Note: the PDK is modified. The flow below ran on IHP SG13G2 with a modified .lib file, in which the cells' delays, pin capacitances and power were randomly rescaled. The results are therefore not those of the original IHP SG13G2. The other PDK files (.lef, .gds, wire RC) are unchanged.

==> config.mk <==
export PLATFORM = ihp-sg13g2
export DESIGN_NAME = mux3_rr_arb
export DESIGN_NICKNAME = d
export VERILOG_FILES = /design/src/rtl/mux3_rr_arb.sv
export SDC_FILE = /design/constraint.sdc
export NUM_CORES = 1
export LEC_CHECK = 0
export ABC_CLOCK_PERIOD_IN_PS = 1800
export BUFFER_PORTS_ARGS = -buffer_cell sg13g2_buf_2
export CAP_MARGIN = 20
export CORE_AREA = 18 18 81 84
export CTS_CLUSTER_SIZE = 7
export DETAILED_ROUTE_END_ITERATION = 10
export DIE_AREA = 0 0 99 102
export LIB_FILES = /design/modified/sg13g2_stdcell_typ_1p20V_25C.lib
export SYNTH_ARGS = -nofsm -noshare
export SYNTH_HDL_FRONTEND = slang
export SYNTH_SLANG_ARGS = --single-unit
export TNS_END_PERCENT = 50
==> constraint.sdc <==
create_clock -name clk -period 1.8 [get_ports clk]
set_clock_uncertainty 0.1 [all_clocks]
set_input_delay 0.18 -clock clk [delete_from_list [all_inputs] [get_ports clk]]
set_output_delay 0.18 -clock clk [all_outputs]
set_load 0.05 [all_outputs]
==> src/rtl/mux3_rr_arb.sv <==
// mux3_rr_arb: round-robin arbiter driving the S1/S0 selects of a 3:1 data mux
// Ports:
//   clk, rst_n         clock, asynchronous active-low reset
//   V0..V2             source i has a valid word on mux input Di
//   Out_ready          downstream accepts the word this cycle
//   S1, S0             registered mux selects (00=D0, 01=D1, 10=D2, never 11)
//   Out_valid          mux output holds a valid word from the granted source
//   A0..A2             transfer strobe for source i
//   Busy               a grant is held
module mux3_rr_arb #(
   parameter int MAXB = 4,
   parameter int CW   = 4
) (
   input  logic clk,
   input  logic rst_n,
   input  logic V0,
   input  logic V1,
   input  logic V2,
   input  logic Out_ready,
   output logic S0,
   output logic S1,
   output logic Out_valid,
   output logic A0,
   output logic A1,
   output logic A2,
   output logic Busy
);
   typedef enum logic {IDLE, GRANT} st_t;
   st_t st_q, st_d;
   logic [1:0] g_q, g_d, ptr_q, ptr_d;
   logic [CW-1:0] cnt_q, cnt_d;
   logic [2:0] v;
   logic xfer, last, any;
   function automatic logic [1:0] inc3(input logic [1:0] x);
      return x == 2'd2 ? 2'd0 : x + 2'd1;
   endfunction
   // first requester in cyclic order s, s+1, s+2
   function automatic logic [1:0] pick(input logic [1:0] s, input logic [2:0] m);
      logic [1:0] a, b;
      a = inc3(s);
      b = inc3(a);
      return m[s] ? s : m[a] ? a : b;
   endfunction
   assign v         = {V2, V1, V0};
   assign any       = |v;
   assign Busy      = st_q == GRANT;
   assign Out_valid = Busy && v[g_q];
   assign xfer      = Out_valid && Out_ready;
   assign last      = cnt_q == CW'(MAXB - 1);
   assign {S1, S0}  = g_q;
   assign A0        = xfer && g_q == 2'd0;
   assign A1        = xfer && g_q == 2'd1;
   assign A2        = xfer && g_q == 2'd2;
   always_comb begin
      st_d  = st_q;
      g_d   = g_q;
      ptr_d = ptr_q;
      cnt_d = cnt_q;
      if (st_q == IDLE) begin
         if (any) begin
            g_d   = pick(ptr_q, v);
            cnt_d = '0;
            st_d  = GRANT;
         end
      end else if (xfer && !last) begin
         cnt_d = cnt_q + CW'(1);
      end else if (xfer || !v[g_q]) begin
         // burst exhausted or source dropped: current grant gets lowest priority
         ptr_d = inc3(g_q);
         cnt_d = '0;
         if (any) g_d = pick(inc3(g_q), v);
         else st_d = IDLE;
      end
   end
   always_ff @(posedge clk or negedge rst_n) begin
      if (!rst_n) begin
         st_q  <= IDLE;
         g_q   <= 2'd0;
         ptr_q <= 2'd0;
         cnt_q <= '0;
      end else begin
         st_q  <= st_d;
         g_q   <= g_d;
         ptr_q <= ptr_d;
         cnt_q <= cnt_d;
      end
   end
endmodule

==> ihp-sg13g2_excerpts/config.mk <==
# Some lines of ihp-sg13g2/config.mk
# A value set with ?= is a default, which the design's own settings replace.
export DONT_USE_CELLS += \
sg13g2_lgcp_1 \
sg13g2_sighold \
sg13g2_slgcp_1 \
sg13g2_dfrbp_2
export CORE_MARGIN ?= 17.5
export PLACE_DENSITY ?= 0.65
export MIN_ROUTING_LAYER    ?= Metal2
export MAX_ROUTING_LAYER    ?= Metal5
==> ihp-sg13g2_excerpts/tech.lef <==
# Some lines of ihp-sg13g2/lef/sg13g2_tech.lef
LAYER Metal2
  TYPE ROUTING ;
  DIRECTION VERTICAL ;
  PITCH 0.48 ;
  WIDTH 0.20 ;
END Metal2
LAYER Metal3
  TYPE ROUTING ;
  DIRECTION HORIZONTAL ;
  PITCH 0.42 ;
  WIDTH 0.20 ;
END Metal3
LAYER Metal4
  TYPE ROUTING ;
  DIRECTION VERTICAL ;
  PITCH 0.48 ;
  WIDTH 0.20 ;
END Metal4
LAYER Metal5
  TYPE ROUTING ;
  DIRECTION HORIZONTAL ;
  PITCH 0.42 ;
  WIDTH 0.20 ;
END Metal5
# Some lines of ihp-sg13g2/lef/sg13g2_stdcell.lef
SITE CoreSite
  CLASS CORE ;
  SIZE 0.48 BY 3.78 ;
END CoreSite
==> ihp-sg13g2_excerpts/setRC.tcl <==
# Some lines of ihp-sg13g2/setRC.tcl
# kohm/um and pF/um, for estimates until the routed wires are extracted.
set_layer_rc -layer Metal2 -resistance 2.53519E-03 -capacitance 1.69121E-04
set_layer_rc -layer Metal3 -resistance 1.54329E-03 -capacitance 1.82832E-04
set_layer_rc -layer Metal4 -resistance 6.31424E-04 -capacitance 1.66454E-04
set_layer_rc -layer Metal5 -resistance 6.84051E-04 -capacitance 8.57431E-05
set_wire_rc -signal -resistance 2.07259E-03 -capacitance 1.73072E-04
set_wire_rc -clock -resistance 2.48603E-03 -capacitance 1.44812E-04
==> ihp-sg13g2_excerpts/modified/cells.lib <==
/* Modified .lib (not the original IHP SG13G2 values) */
/* An excerpt, not the whole library; the values are the modified ones that the flow read. Cells:
   for some kinds of gate, the type with the most total area after synthesis of the first run. Some
   cells of the worst setup path after synthesis of the first run are included. Delay tables are
   given for some arcs of that path, cut to the rows and columns near its slews and loads. Where
   several tables fit an arc's edges, the slowest sets its delay; tables that set no delay on this
   path are left out. Further tables are examples, with their first few index points only.
   Everything else is left out. */
/* /design/modified/sg13g2_stdcell_typ_1p20V_25C.lib (modified) */
library (sg13g2_stdcell_typ_1p20V_25C) {
  delay_model : table_lookup;
  capacitive_load_unit (1,pf);
  leakage_power_unit : "1pW";
  time_unit : "1ns";
  voltage_unit : "1V";
  nom_voltage : 1.2;
  power_lut_template (POWER_7x7ds1) {
    variable_1 : input_transition_time;
    variable_2 : total_output_net_capacitance;
  }
  lu_table_template (TIMING_DELAY_7x7ds1) {
    variable_1 : input_net_transition;
    variable_2 : total_output_net_capacitance;
  }
  power_lut_template (passive_POWER_7x1ds1) {
    variable_1 : input_transition_time;
  }
  cell (sg13g2_a21o_1) {
    area : 12.7008;
    cell_leakage_power : 180.457;
    pin (X) {
      direction : "output";
      function : "((A1*A2)+B1)";
      max_capacitance : 0.3;
      timing () {
        related_pin : "A1";
        timing_sense : positive_unate;
        timing_type : combinational;
        cell_rise (TIMING_DELAY_7x7ds1) {
          index_1 ("0.0186, 0.0966, 0.174");
          index_2 ("0.001, 0.0234, 0.039");
          values ( \
            "0.0864225, 0.162062, 0.209156", \
            "0.124808, 0.200581, 0.247653", \
            "0.152012, 0.228986, 0.276094" \
          );
        }
      }
      internal_power () {
        related_pin : "B1";
        rise_power (POWER_7x7ds1) {
          index_1 ("0.0186, 0.0966");
          index_2 ("0.001, 0.0234");
          values ( \
            "0.00429884, 0.00458507", \
            "0.00405395, 0.00429687" \
          );
        }
      }
    }
    pin (A1) {
      direction : "input";
      capacitance : 0.00317957;
    }
    pin (A2) {
      direction : "input";
      capacitance : 0.00328459;
    }
    pin (B1) {
      direction : "input";
      capacitance : 0.00307901;
    }
  }
  cell (sg13g2_and3_1) {
    area : 12.7008;
    cell_leakage_power : 153.995;
    pin (X) {
      direction : "output";
      function : "(A*B*C)";
      max_capacitance : 0.3;
      timing () {
        related_pin : "B";
        timing_sense : positive_unate;
        timing_type : combinational;
        cell_rise (TIMING_DELAY_7x7ds1) {
          index_1 ("0.174, 0.3294");
          index_2 ("0.039, 0.0648");
          values ( \
            "0.238946, 0.301584", \
            "0.271121, 0.333853" \
          );
        }
      }
    }
    pin (A) {
      direction : "input";
      capacitance : 0.00263715;
    }
    pin (B) {
      direction : "input";
      capacitance : 0.00261499;
    }
    pin (C) {
      direction : "input";
      capacitance : 0.00262338;
    }
  }
  cell (sg13g2_buf_2) {
    area : 9.072;
    cell_leakage_power : 226.931;
    pin (X) {
      direction : "output";
      function : "A";
      max_capacitance : 0.6;
      timing () {
        related_pin : "A";
        timing_sense : positive_unate;
        timing_type : combinational;
        cell_rise (TIMING_DELAY_7x7ds1) {
          index_1 ("0.0186, 0.0966");
          index_2 ("0.001, 0.0468, 0.078");
          values ( \
            "0.0560683, 0.126202, 0.169967", \
            "0.0935084, 0.164723, 0.20844" \
          );
        }
      }
    }
    pin (A) {
      direction : "input";
      capacitance : 0.00345742;
    }
  }
  cell (sg13g2_dfrbpq_1) {
    area : 48.9888;
    cell_leakage_power : 495.201;
    pin (Q) {
      direction : "output";
      function : "IQ";
      max_capacitance : 0.3;
      timing () {
        related_pin : "CLK";
        timing_sense : non_unate;
        timing_type : rising_edge;
        cell_rise (TIMING_DELAY_7x7ds1) {
          index_1 ("0.0186, 0.0966");
          index_2 ("0.039, 0.0648, 0.108, 0.18");
          values ( \
            "0.222492, 0.282863, 0.383279, 0.550587", \
            "0.254633, 0.314703, 0.415184, 0.5826" \
          );
        }
      }
    }
    pin (CLK) {
      direction : "input";
      capacitance : 0.00293586;
      internal_power () {
        rise_power (passive_POWER_7x1ds1) {
          index_1 ("0.0186, 0.0966, 0.174");
          values ( \
            "0.00950025, 0.00916803, 0.00919073" \
          );
        }
      }
    }
    pin (D) {
      direction : "input";
      capacitance : 0.0015048;
    }
    pin (RESET_B) {
      direction : "input";
      capacitance : 0.00539186;
    }
    ff (IQ,IQN) {
      clear : "RESET_B'";
      clocked_on : "CLK";
      next_state : "D";
    }
  }
  cell (sg13g2_inv_1) {
    area : 5.4432;
    cell_leakage_power : 42.2121;
    pin (Y) {
      direction : "output";
      function : "!(A)";
      max_capacitance : 0.3;
      timing () {
        related_pin : "A";
        timing_sense : negative_unate;
        timing_type : combinational;
        cell_rise (TIMING_DELAY_7x7ds1) {
          index_1 ("0.0186, 0.0966");
          index_2 ("0.039, 0.0648, 0.108");
          values ( \
            "0.169141, 0.26336, 0.420955", \
            "0.227491, 0.322015, 0.479751" \
          );
        }
      }
    }
    pin (A) {
      direction : "input";
      capacitance : 0.0028101;
    }
  }
  cell (sg13g2_mux2_1) {
    area : 18.144;
    cell_leakage_power : 224.168;
    pin (X) {
      direction : "output";
      function : "(!S*A0)+(S*A1)";
      max_capacitance : 0.3;
      timing () {
        related_pin : "S";
        timing_sense : positive_unate;
        timing_type : combinational;
        when : "(!A0 * A1)";
        cell_rise (TIMING_DELAY_7x7ds1) {
          index_1 ("0.174, 0.3294, 0.6408");
          index_2 ("0.001, 0.0234");
          values ( \
            "0.176362, 0.267921", \
            "0.220995, 0.315681", \
            "0.283786, 0.385925" \
          );
        }
      }
      internal_power () {
        related_pin : "S";
        rise_power (POWER_7x7ds1) {
          index_1 ("0.0186, 0.0966, 0.174");
          index_2 ("0.001, 0.0234, 0.039");
          values ( \
            "0.0103475, 0.0107814, 0.0108128", \
            "0.0102434, 0.0106553, 0.0107218", \
            "0.0102078, 0.010539, 0.0106092" \
          );
        }
      }
    }
    pin (A0) {
      direction : "input";
      capacitance : 0.00316983;
    }
    pin (A1) {
      direction : "input";
      capacitance : 0.00328846;
    }
    pin (S) {
      direction : "input";
      capacitance : 0.00575735;
    }
  }
  cell (sg13g2_mux2_2) {
    area : 19.9584;
    pin (X) {
      direction : "output";
      function : "(!S*A0)+(S*A1)";
      max_capacitance : 0.6;
      timing () {
        related_pin : "A0";
        timing_sense : positive_unate;
        timing_type : combinational;
        cell_rise (TIMING_DELAY_7x7ds1) {
          index_1 ("0.0186, 0.0966");
          index_2 ("0.001, 0.0468, 0.078");
          values ( \
            "0.116115, 0.216413, 0.273446", \
            "0.164719, 0.265594, 0.322534" \
          );
        }
      }
    }
    pin (A0) {
      direction : "input";
      capacitance : 0.00316017;
    }
    pin (A1) {
      direction : "input";
      capacitance : 0.00327781;
    }
    pin (S) {
      direction : "input";
      capacitance : 0.00574809;
    }
  }
  cell (sg13g2_nand2_2) {
    area : 10.8864;
    pin (Y) {
      direction : "output";
      function : "!(A*B)";
      max_capacitance : 0.6;
      timing () {
        related_pin : "B";
        timing_sense : negative_unate;
        timing_type : combinational;
        cell_fall (TIMING_DELAY_7x7ds1) {
          index_1 ("0.0186, 0.0966, 0.174");
          index_2 ("0.001, 0.0468, 0.078");
          values ( \
            "0.0321982, 0.127858, 0.19169", \
            "0.0550613, 0.163347, 0.227867", \
            "0.0678972, 0.193635, 0.261078" \
          );
        }
      }
    }
    pin (A) {
      direction : "input";
      capacitance : 0.00754869;
    }
    pin (B) {
      direction : "input";
      capacitance : 0.00771273;
    }
  }
  cell (sg13g2_nand2b_1) {
    area : 9.072;
    cell_leakage_power : 155.628;
    pin (Y) {
      direction : "output";
      function : "!(!A_N*B)";
      max_capacitance : 0.3;
    }
    pin (A_N) {
      direction : "input";
      capacitance : 0.00302694;
    }
    pin (B) {
      direction : "input";
      capacitance : 0.00408425;
    }
  }
  cell (sg13g2_nor2b_1) {
    area : 9.072;
    cell_leakage_power : 105.509;
    pin (Y) {
      direction : "output";
      function : "!(A+!B_N)";
      max_capacitance : 0.3;
      timing () {
        related_pin : "A";
        timing_sense : negative_unate;
        timing_type : combinational;
        cell_rise (TIMING_DELAY_7x7ds1) {
          index_1 ("0.0186, 0.0966");
          index_2 ("0.001, 0.0234, 0.039");
          values ( \
            "0.0335559, 0.159684, 0.245343", \
            "0.0553414, 0.193192, 0.278961" \
          );
        }
      }
    }
    pin (A) {
      direction : "input";
      capacitance : 0.00277731;
    }
    pin (B_N) {
      direction : "input";
      capacitance : 0.00215263;
    }
  }
  cell (sg13g2_o21ai_1) {
    area : 9.072;
    cell_leakage_power : 87.3816;
    pin (Y) {
      direction : "output";
      function : "!((A1+A2)*B1)";
      max_capacitance : 0.3;
      timing () {
        related_pin : "A1";
        timing_sense : negative_unate;
        timing_type : combinational;
        cell_rise (TIMING_DELAY_7x7ds1) {
          index_1 ("0.0186, 0.0966");
          index_2 ("0.001, 0.0234, 0.039");
          values ( \
            "0.0748625, 0.250462, 0.370702", \
            "0.10679, 0.286756, 0.407313" \
          );
        }
      }
    }
    pin (A1) {
      direction : "input";
      capacitance : 0.0043493;
    }
    pin (A2) {
      direction : "input";
      capacitance : 0.00430937;
    }
    pin (B1) {
      direction : "input";
      capacitance : 0.00414042;
    }
  }
}
# results with the modified .lib
; ---- The excerpt's cells in the synthesized netlist of the first run
[synth_cell_usage]
columns = cell_type, count, total_area_um2
row1 = dfrbpq_1, 9, 440.9
row2 = mux2_1, 5, 90.7
row3 = a21o_1, 6, 76.2
row4 = o21ai_1, 8, 72.6
row5 = nand2b_1, 4, 36.3
row6 = nor2b_1, 4, 36.3
row7 = inv_1, 6, 32.7
row8 = and3_1, 2, 25.4
row9 = mux2_2, 1, 20.0
row10 = nand2_2, 1, 10.9
row11 = buf_2, 1, 9.1
row12 = types not in the excerpt (8), 20, 186.8
row13 = all cells, 67, 1037.8

; ---- Cell delays on the worst setup path before layout of the first run
; No wires, ideal clock.
[synth_path_start]
path_type = register -> output
launch_clk_at_ns = 0.0000
[synth_arcs]
columns = cell_type, pins, edges, in_slew_ns, fanout, load_pF, arc_delay_ns, t_out_ns
row1 = dfrbpq_1, CLK->Q, rise->rise, 0.0000, 8, 0.0740, 0.2967, 0.2967
row2 = mux2_1, S->X, rise->rise, 0.2571, 1, 0.0032, 0.2094, 0.5062
row3 = mux2_2, A0->X, rise->rise, 0.0435, 4, 0.0193, 0.1717, 0.6779
row4 = nand2_2, B->Y, rise->fall, 0.0787, 6, 0.0211, 0.0961, 0.7740
row5 = inv_1, A->Y, fall->rise, 0.0801, 2, 0.0527, 0.2652, 1.0391
row6 = and3_1, B->X, rise->rise, 0.2911, 1, 0.0500, 0.2899, 1.3291
[synth_capture]
t_arrival_ns = 1.3291
required_ns = 1.5200
path_slack_ns = 0.1909

# results with the modified .lib
==> results.py, run 1 <==
metrics = {
    "global_route": {
        "grt_max_degree": 9,
        "grt_usage_pct": 3.11,
        "grt_pass1_wl_um": 3300,
        "overflow": 0,
        "grt_pass1_vias": 529,
        "antenna_found_initial": 0,
    },
    "logic_synthesis": {
        "ys_ff_latch": 9,
        "synth_commonest_cells": "dfrbpq_1, o21ai_1, a21o_1, inv_1, mux2_1",
        "synth.distinct_cells": 19,
        "yosysSeqAreaShare_pct": 42.5,
        "post-synth-top-area-cell": "dfrbpq_1",
        "yosysWarnings": 1,
        "synth_area_leaders": "dfrbpq_1, mux2_1, a21o_1",
        "synthSimpleGateAreaFrac_pct": 26.4,
        "synthMuxAreaShare_pct": 10.7,
        "yosysTopAreaCellShare_pct": 42.5,
        "syn_nets": 73,
        "postSynthCellCount": 67,
        "yosys.cell_count.top_type": "dfrbpq_1",
        "avgSynthCellArea_um2": 15.5,
        "synth_comb_area_leader": "simple AND/OR/NAND/NOR gates",
        "synth_area_um2": 1040,
        "ys.flop_type": "dfrbpq_1",
        "synth-compound-area-share_pct": 16.4,
        "synth_xor_area_share_pct": 0,
    },
    "floorplanning": {
        "core_area_um2": 4010,
        "rows": 17,
        "die_w_um": 99,
        "io_pins": 13,
        "start_util_pct": 25.9,
        "die_h_um": 102,
        "tap-cell-count": 0,
        "dieArea_um2": 10100,
    },
    "clock_network": {
        "clock_latency_ps": 170,
        "holdBufCountCts": 0,
        "tritoncts": "built",
        "cts-root-buf": "buf_2",
        "cts_setup_buffers": 0,
        "htree_levels": 1,
        "path_clk_slew_ps": 60,
        "cts_resized": 0,
        "numCtsBuffers": 3,
        "clockBufferDepth": 2,
        "clock_sinks": 9,
    },
    "min_path": {
        "hold_path.class": "input port to asynchronous set/reset pin",
    },
    "layout": {
        "layout.cells.non_filler": 84,
        "drive_above_1_share_pct": 20.2,
        "antenna_cells": 0,
        "fin_nets": 91,
        "area_growth_pct": 14.3,
    },
    "power_and_ir_drop": {
        "p_per_area_nw_per_um2": 649,
        "power_leakage_nw": 125,
        "vdd_drop_max_uv": 3100,
    },
    "place": {
        "gp_congestion": 0.493,
        "dpl.cell_count": 80,
        "portBuffers": 12,
        "preCtsSetupSlack_ps": 410,
        "hpwl_um": 1640,
    },
    "timing": {
        "slew_violations": 0,
        "rsz0062_at_grt": "false",
        "finalHoldViolCount": 0,
        "setup_ws_ps": 263,
        "drv_fanout": 0,
        "worst_slew_pin_slew_ps": 216,
        "setup_tns_ps": 0,
        "finalSetupViolCount": 0,
        "period_needed_ps": 1540,
        "fmax_mhz": 651,
        "period_share_pct": 85.4,
        "maxSlewHeadroom_pct": 91.4,
    },
    "drt": {
        "wl_per_cell_um": 24.5,
        "drt_iter0_markers": 43,
        "wirelength_um": 2060,
        "drc": 0,
        "drt-pass1-iter-count": 4,
        "dr_total_vias": 506,
        "final_antenna_net_count": 0,
        "viasPerCell": 6.02,
    },
    "worst_setup_path": {
        "worstPathRequired_ps": 1520,
        "path_class": "flop to primary output",
        "crit_path_start_kind": "flop",
        "critPathCaptureType": "primary output",
        "critPathMaxFanout": 8,
        "critPathArrivalTime_ps": 1260,
    },
    "run": {
        "cap_violations": 0,
    },
    "outcome": {
        "status": "completed",
    },
}
-- where the power goes --
part	total, mW	switching, mW	internal [mW]
clock	0.0948	0.0509	0.0438
sequential	0.349	0.0533	0.295
combinational	0.327	0.186	0.141
total	0.770	0.291	0.480
-- cell families (layout without fill, tap and decap cells) --
| kind of cell | count (synthesis) | after routing |
|---|---|---|
| AO/OA/AOI/OAI | 16 | 16 |
| multiplexers | 6 | 6 |
| buffers and inverters | 7 | 24 |
| flip-flops | 9 | 9 |
| AND/OR/NAND/NOR | 29 | 29 |
-- worst max-delay path, cell delays in order (launching register included) --
cell	delay [ps]
dfrbpq_1	220
mux2_1	210
mux2_2	180
nand3_1	150
nor3_1	140
buf_2	180
-- per-layer routing --
metal / vias to the layer above / global-route usage [%] / wire (um)
Metal1: 277 / - / -
Metal2: 219 / 7.66 / 1130
Metal3: 10 / 5.02 / 884
Metal4: 0 / 0 / 47
Metal5: - / 0 / 0
-- path summary, 6_finish.rpt --
check                                           from                    to  slack [ps]  cells after the start
worst max register to register    g_q[0]$_DFFE_PN0P_    g_q[1]$_DFFE_PN0P_         390                      5
min in group clk                                  V2        Busy$_DFF_PN0_         150                      2
worst min-delay path                           rst_n  cnt_q[0]$_DFFE_PN0P_          70                      1
worst min register to register  cnt_q[1]$_DFFE_PN0P_  cnt_q[1]$_DFFE_PN0P_         220                      1
worst max-delay path              g_q[0]$_DFFE_PN0P_                    A2         260                      5
max in group asynchronous                      rst_n  ptr_q[0]$_DFFE_PN0P_        1260                      2
-- cells in the final DEF, fill, tap and decap left out --
cell,instances
nor4_1,2
nand2b_1,4
buf_1,3
nand2_1,2
and3_1,2
a21o_1,6
mux2_2,1
inv_1,6
nor3_1,3
nand3b_1,2
mux2_1,5
dfrbpq_1,9
a22oi_1,2
and2_1,2
o21ai_1,8
nand2_2,1
nor2b_1,4
nor2_1,3
nand3_1,4
buf_2,15
-- registers in the layout (all words and copies together) (netlist names) --
name,cells
Busy,1
cnt_q,4
g_q,2
ptr_q,2
-- stage by stage --
step	hold WS (ps)	total power [mW]	area (um^2)	utilization, %
3_5_place_dp	209	0.680	1150	28.7
6_report	73.1	0.770	1190	29.6
2_1_floorplan	161	0.590	1040	-
3_3_place_gp	204	0.674	1150	28.7
4_1_cts	71.6	0.775	1190	29.6
5_1_grt	67.5	0.819	1190	29.6
-- layout make-up --
| class | count | area (um^2) |
|---|---|---|
| fill | 287 | 2820 |
| multi-input combinational | 51 | 555 |
| sequential | 9 | 441 |
| timing repair buffer | 14 | 123 |
| clock buffer | 4 | 34.5 |
| inverter | 6 | 32.7 |
Power figures use the tool's default switching activity.
==> run 2, diff against run 1 <==
--- a/config.mk
+++ b/config.mk
@@ -5,7 +5,7 @@
 export SDC_FILE = /design/constraint.sdc
 export NUM_CORES = 1
 export LEC_CHECK = 0
-export ABC_CLOCK_PERIOD_IN_PS = 1800
+export ABC_CLOCK_PERIOD_IN_PS = 1400
 export BUFFER_PORTS_ARGS = -buffer_cell sg13g2_buf_2
 export CAP_MARGIN = 20
 export CORE_AREA = 18 18 81 84
@@ -13,6 +13,7 @@
 export DETAILED_ROUTE_END_ITERATION = 10
 export DIE_AREA = 0 0 99 102
 export LIB_FILES = /design/modified/sg13g2_stdcell_typ_1p20V_25C.lib
+export RECOVER_POWER = 100
 export SYNTH_ARGS = -nofsm -noshare
 export SYNTH_HDL_FRONTEND = slang
 export SYNTH_SLANG_ARGS = --single-unit
==> constraint.sdc (replaced) <==
create_clock -name clk -period 1.4 [get_ports clk]
set_clock_uncertainty 0.1 [all_clocks]
set_input_delay 0.14 -clock clk [delete_from_list [all_inputs] [get_ports clk]]
set_output_delay 0.14 -clock clk [all_outputs]
set_load 0.05 [all_outputs]
# results with the modified .lib
==> run 2 against run 1 <==
Count of clock-buffer cells in the layout stayed put; via count is 7.9% higher; critical path depth stayed put; sequential power is 22% higher; critical path type unchanged; critical endpoint unchanged; largest power group is now combinational logic; highest routed layer unchanged.
==> results.py, run 2 (synthesis results as in run 1) <==
metrics = {
    "outcome": {
        "status": "completed",
    },
    "floorplanning": {
        "core_area_um2": 4010,
        "die_h_um": 102,
        "io_pins": 13,
        "die_w_um": 99,
        "tap-cell-count": 0,
        "dieArea_um2": 10100,
        "rows": 17,
        "start_util_pct": 25.9,
    },
    "global_route": {
        "antenna_found_initial": 0,
        "grt_usage_pct": 3.24,
        "grt_max_degree": 8,
        "grt_pass1_vias": 579,
        "grt_pass1_wl_um": 3480,
        "overflow": 0,
    },
    "power_and_ir_drop": {
        "p_per_area_nw_per_um2": 819,
        "p_int_mw": 0.660,
        "p_switching_mw": 0.394,
        "p_comb_share_pct": 48.6,
        "power_frac_seq_pct": 40.3,
        "swShare_pct": 37.4,
        "clock_power_share_pct": 11.0,
        "power_leakage_nw": 123,
        "vdd_drop_max_uv": 4400,
    },
    "clock_network": {
        "numCtsBuffers": 3,
        "cts-root-buf": "buf_2",
        "tritoncts": "built",
        "clock_sinks": 9,
        "clock_latency_ps": 170,
        "htree_levels": 1,
        "clockBufferDepth": 2,
        "path_clk_slew_ps": 60,
    },
    "drt": {
        "drt-pass1-iter-count": 4,
        "drt_iter0_markers": 36,
        "drc": 0,
        "viasPerCell": 5.93,
        "dr_total_vias": 546,
        "wirelength_um": 2180,
        "wl_per_cell_um": 23.7,
        "final_antenna_net_count": 0,
    },
    "place": {
        "gp_congestion": 0.455,
        "preCtsSetupSlack_ps": 52.2,
        "portBuffers": 12,
        "placed_area_um2": 1180,
        "hpwl_um": 1630,
    },
    "layout": {
        "fin_nets": 99,
        "area_growth_pct": 24.0,
        "drive_above_1_share_pct": 19.6,
        "n_fill_cell": 278,
        "top_regs": "cnt_q (4), g_q (2), ptr_q (2)",
        "final_cell_area_um2": 1290,
        "antenna_cells": 0,
        "largest_register_ffs": 4,
        "final_common_cell": "buf_1",
        "layout_common_cells": "buf_1, buf_2, dfrbpq_1, o21ai_1, a21o_1",
        "regMostFlops": "cnt_q",
    },
    "worst_setup_path": {
        "path_cells": "mux2_1 > mux2_2 > nand3_1 > nor3_2 > buf_8",
        "ff2ff_path_depth": 5,
        "worstPathRequired_ps": 1160,
        "regToRegStartpoint": "g_q[0]$_DFFE_PN0P_",
        "critPathMaxFanout": 4,
        "slowest_stage": "mux2_2",
        "critPathArrivalTime_ps": 1130,
        "regToRegEndpoint": "ptr_q[1]$_DFFE_PN0P_",
        "crit_path_start_kind": "flop",
        "slowest_delay_ps": 200,
        "critPathCaptureType": "primary output",
        "r2r_setup_slack_ps": 70,
        "path_class": "flop to primary output",
    },
    "timing": {
        "drv_fanout": 0,
        "slew_violations": 0,
        "finalSetupViolCount": 0,
        "period_needed_ps": 1370,
        "hold-worst-slack_ps": 57.9,
        "setup_ws_ps": 32.6,
        "worst_slew_pin_slew_ps": 225,
        "finalHoldViolCount": 0,
        "maxSlewHeadroom_pct": 91.0,
        "period_share_pct": 97.7,
        "fmax_mhz": 731,
        "setup_tns_ps": 0,
        "rsz0062_at_grt": "true",
    },
    "min_path": {
        "hold_path.class": "input port to asynchronous set/reset pin",
    },
    "run": {
        "cap_violations": 0,
    },
}
## run 2: cell types whose count changed in the layout (fill, tap and decap cells not counted), sizes merged
cell and delta:
buf +8
## run 2: routing by layer
layer / global-route usage [%] / wire [um]
Metal2: 7.95 / 1240
Metal5: 0 / 0
Metal4: 0 / 48
Metal3: 5.28 / 893
## run 2: per-stage QoR
stage | utilization [%] | total power, mW | instances
finish | 32.1 | 1.05 | 92
global route | 32.1 | 1.12 | 92
CTS | 31.2 | 1.04 | 90
detailed placement | 29.5 | 0.894 | 83
global placement | 29.5 | 0.893 | 83
floorplan | - | 0.764 | 67
## run 2: worst max-delay path by stage
stage | startpoint | endpoint | slack (ps) | cells after the start
finish | g_q[0]$_DFFE_PN0P_ | A2 | 30 | 5
global route | g_q[0]$_DFFE_PN0P_ | A2 | -60 | 5
CTS | g_q[0]$_DFFE_PN0P_ | A2 | -0.9 | 5
detailed placement | g_q[0]$_DFFE_PN0P_ | g_q[1]$_DFFE_PN0P_ | 50 | 5
global placement | V1 | g_q[0]$_DFFE_PN0P_ | 100 | 6
floorplan | g_q[0]$_DFFE_PN0P_ | A1 | -60 | 5
## run 2: what timing repair did
item | in CTS | in global routing
pin swaps | 1 | 3
gates cloned | 0 | 0
setup buffers | 3 | 2
setup endpoints to repair | 2 | 8
hold buffers | 0 | 0
resized for setup | 2 | 4
## run 2: layout make-up
cell class,count,area [um^2],share of cell area (%)
clock buffer,4,34.5,2.68
inverter,6,34.5,2.68
multi-input combinational,51,562,43.7
sequential,9,443,34.4
timing repair buffer,22,212,16.5
## run 2: critical path, delay by kind of cell, from the launching register on
family | cells | cell delay (ps)
multiplexers | 2 | 380
AND/OR/NAND/NOR | 2 | 280
flip-flops | 1 | 170
buffers and inverters | 1 | 120
## run 2: power by group through the flow
stage	clock (mW)	combinational, mW	sequential (mW)
finish	0.116	0.512	0.425
global route	0.135	0.552	0.432
CTS	0.123	0.490	0.425
detailed placement	0	0.463	0.431
global placement	0	0.465	0.428
floorplan	0	0.288	0.476
==> run 3, diff against run 2 <==
--- a/config.mk
+++ b/config.mk
@@ -5,7 +5,7 @@
 export SDC_FILE = /design/constraint.sdc
 export NUM_CORES = 1
 export LEC_CHECK = 0
-export ABC_CLOCK_PERIOD_IN_PS = 1400
+export ABC_CLOCK_PERIOD_IN_PS = 1500
 export BUFFER_PORTS_ARGS = -buffer_cell sg13g2_buf_2
 export CAP_MARGIN = 20
 export CORE_AREA = 18 18 81 84
==> constraint.sdc (replaced) <==
create_clock -name clk -period 1.5 [get_ports clk]
set_clock_uncertainty 0.1 [all_clocks]
set_input_delay 0.15 -clock clk [delete_from_list [all_inputs] [get_ports clk]]
set_output_delay 0.15 -clock clk [all_outputs]
set_load 0.05 [all_outputs]
# results with the modified .lib
==> run 3 against run 2 <==
First-iteration DRC count up 5.6%; global-route usage down 0.26 points; final area down 7.2%; wire length down 11%; sequential power down 4%; final cell count down 7.6%; count of clock-buffer cells in the layout unchanged; flip-flop and latch count unchanged; critical endpoint is now A1; largest cell class unchanged; highest routed layer unchanged.
==> results.py, run 3 (synthesis results as in run 1) <==
metrics = {
    "outcome": {
        "status": "completed",
    },
    "timing": {
        "drv_fanout": 0,
        "worst_slew_pin_slew_ps": 228,
        "slew_violations": 0,
        "setup_ws_ps": 87.6,
        "finalHoldViolCount": 0,
        "period_needed_ps": 1410,
        "fmax_mhz": 708,
        "maxSlewHeadroom_pct": 90.9,
        "finalSetupViolCount": 0,
        "setup_tns_ps": 0,
        "rsz0062_at_grt": "false",
        "period_share_pct": 94.2,
    },
    "worst_setup_path": {
        "critPathCaptureType": "primary output",
        "worstPathRequired_ps": 1250,
        "path_class": "flop to primary output",
        "critPathArrivalTime_ps": 1160,
        "crit_path_start_kind": "flop",
        "r2r_setup_slack_ps": 140,
        "slowest_delay_ps": 180,
        "critPathMaxFanout": 6,
        "path_cells": "mux2_1 > mux2_2 > nand2_2 > inv_2 > and3_1 > buf_2",
        "slowest_stage": "dfrbpq_1",
    },
    "floorplanning": {
        "die_h_um": 102,
        "dieArea_um2": 10100,
        "rows": 17,
        "die_w_um": 99,
        "start_util_pct": 25.9,
        "core_area_um2": 4010,
        "tap-cell-count": 0,
        "io_pins": 13,
    },
    "place": {
        "gp_congestion": 0.488,
        "dpl.cell_count": 81,
        "preCtsSetupSlack_ps": 177,
        "hpwl_um": 1560,
        "portBuffers": 12,
    },
    "clock_network": {
        "clock_sinks": 9,
        "clockBufferDepth": 2,
        "numCtsBuffers": 3,
        "cts_setup_buffers": 0,
        "htree_levels": 1,
        "clock_latency_ps": 170,
        "tritoncts": "built",
        "cts-root-buf": "buf_2",
        "path_clk_slew_ps": 70,
    },
    "drt": {
        "dr_total_vias": 538,
        "wirelength_um": 1940,
        "drt_iter0_markers": 38,
        "wl_per_cell_um": 22.9,
        "final_antenna_net_count": 0,
        "drt-pass1-iter-count": 4,
        "drc": 0,
        "viasPerCell": 6.33,
    },
    "layout": {
        "fin_nets": 92,
        "drive_above_1_share_pct": 16.5,
        "final_common_cell": "buf_2",
        "final_util_pct": 29.8,
        "largest_register_ffs": 4,
        "layout.cells.non_filler": 85,
        "area_growth_pct": 15.0,
        "regMostFlops": "cnt_q",
        "layout_common_cells": "buf_2, dfrbpq_1, buf_1",
        "antenna_cells": 0,
        "n_fill_cell": 275,
        "top_regs": "cnt_q (4), g_q (2), ptr_q (2)",
    },
    "run": {
        "cap_violations": 0,
    },
    "power_and_ir_drop": {
        "p_comb_share_pct": 44.1,
        "p_switching_mw": 0.349,
        "power_frac_seq_pct": 44.1,
        "power_leakage_nw": 126,
        "p_per_area_nw_per_um2": 774,
        "p_int_mw": 0.575,
        "clock_power_share_pct": 11.9,
        "vdd_drop_max_uv": 2640,
        "swShare_pct": 37.8,
    },
    "global_route": {
        "antenna_found_initial": 0,
        "grt_pass1_vias": 536,
        "grt_pass1_wl_um": 3270,
        "grt_usage_pct": 2.98,
        "overflow": 0,
        "grt_max_degree": 9,
    },
    "min_path": {
        "hold_path.class": "input port to asynchronous set/reset pin",
    },
}
[run 3: repair_timing]
item,in CTS,in global routing
hold endpoints to repair,0,0
hold buffers,0,0
setup endpoints to repair,0,1
resized for setup,0,2
[run 3: final timing paths]
kind / startpoint / to / depth (start not counted)
max: g_q[0]$_DFFE_PN0P_ / A1 / 6
min: rst_n / cnt_q[0]$_DFFE_PN0P_ / 1
min in group clk: V2 / Busy$_DFF_PN0_ / 2
min reg2reg: cnt_q[1]$_DFFE_PN0P_ / cnt_q[1]$_DFFE_PN0P_ / 1
max reg2reg: g_q[0]$_DFFE_PN0P_ / g_q[1]$_DFFE_PN0P_ / 5
max in group asynchronous: rst_n / g_q[1]$_DFFE_PN0P_ / 2
[run 3: area by class of cell]
cell class / instances / area (um^2) / area share, %
inverters: 6 / 34.5 / 2.89
clock buffers: 4 / 34.5 / 2.89
flip-flops and latches: 9 / 441 / 36.9
multi-input cells: 51 / 562 / 47.1
repair buffers: 15 / 122 / 10.2
[run 3: power by group through the flow]
stage | Sequential [mW] | Combinational [mW] | Clock [mW]
final | 0.407 | 0.407 | 0.110
after global routing | 0.415 | 0.439 | 0.125
after CTS | 0.408 | 0.409 | 0.112
after detailed placement | 0.412 | 0.406 | 0
after global placement | 0.412 | 0.406 | 0
after floorplan | 0.443 | 0.267 | 0
[run 3: worst max-delay path: cells and delay by family (launching register included)]
kind | cells | cell delay, ps
multiplexers | 2 | 360
AND/OR/NAND/NOR | 2 | 240
buffers and inverters | 2 | 210
flip-flops | 1 | 180
[run 3: per-stage QoR]
stage	total power [mW]	hold WS [ps]	cell area, um^2
after detailed placement	0.818	209	1160
after CTS	0.929	43.1	1200
final	0.924	74.5	1190
after floorplan	0.710	131	1040
after global routing	0.979	68.0	1190
after global placement	0.817	203	1160
[run 3: metal layers]
layer | wire [um] | part of all wire, % | track usage [%] | vias up
Metal4 | 33 | 1.7 | 0 | 0
Metal1 | - | - | - | 277
Metal2 | 1030 | 53 | 6.91 | 249
Metal5 | 0 | 0 | 0 | -
Metal3 | 883 | 45 | 5.17 | 12
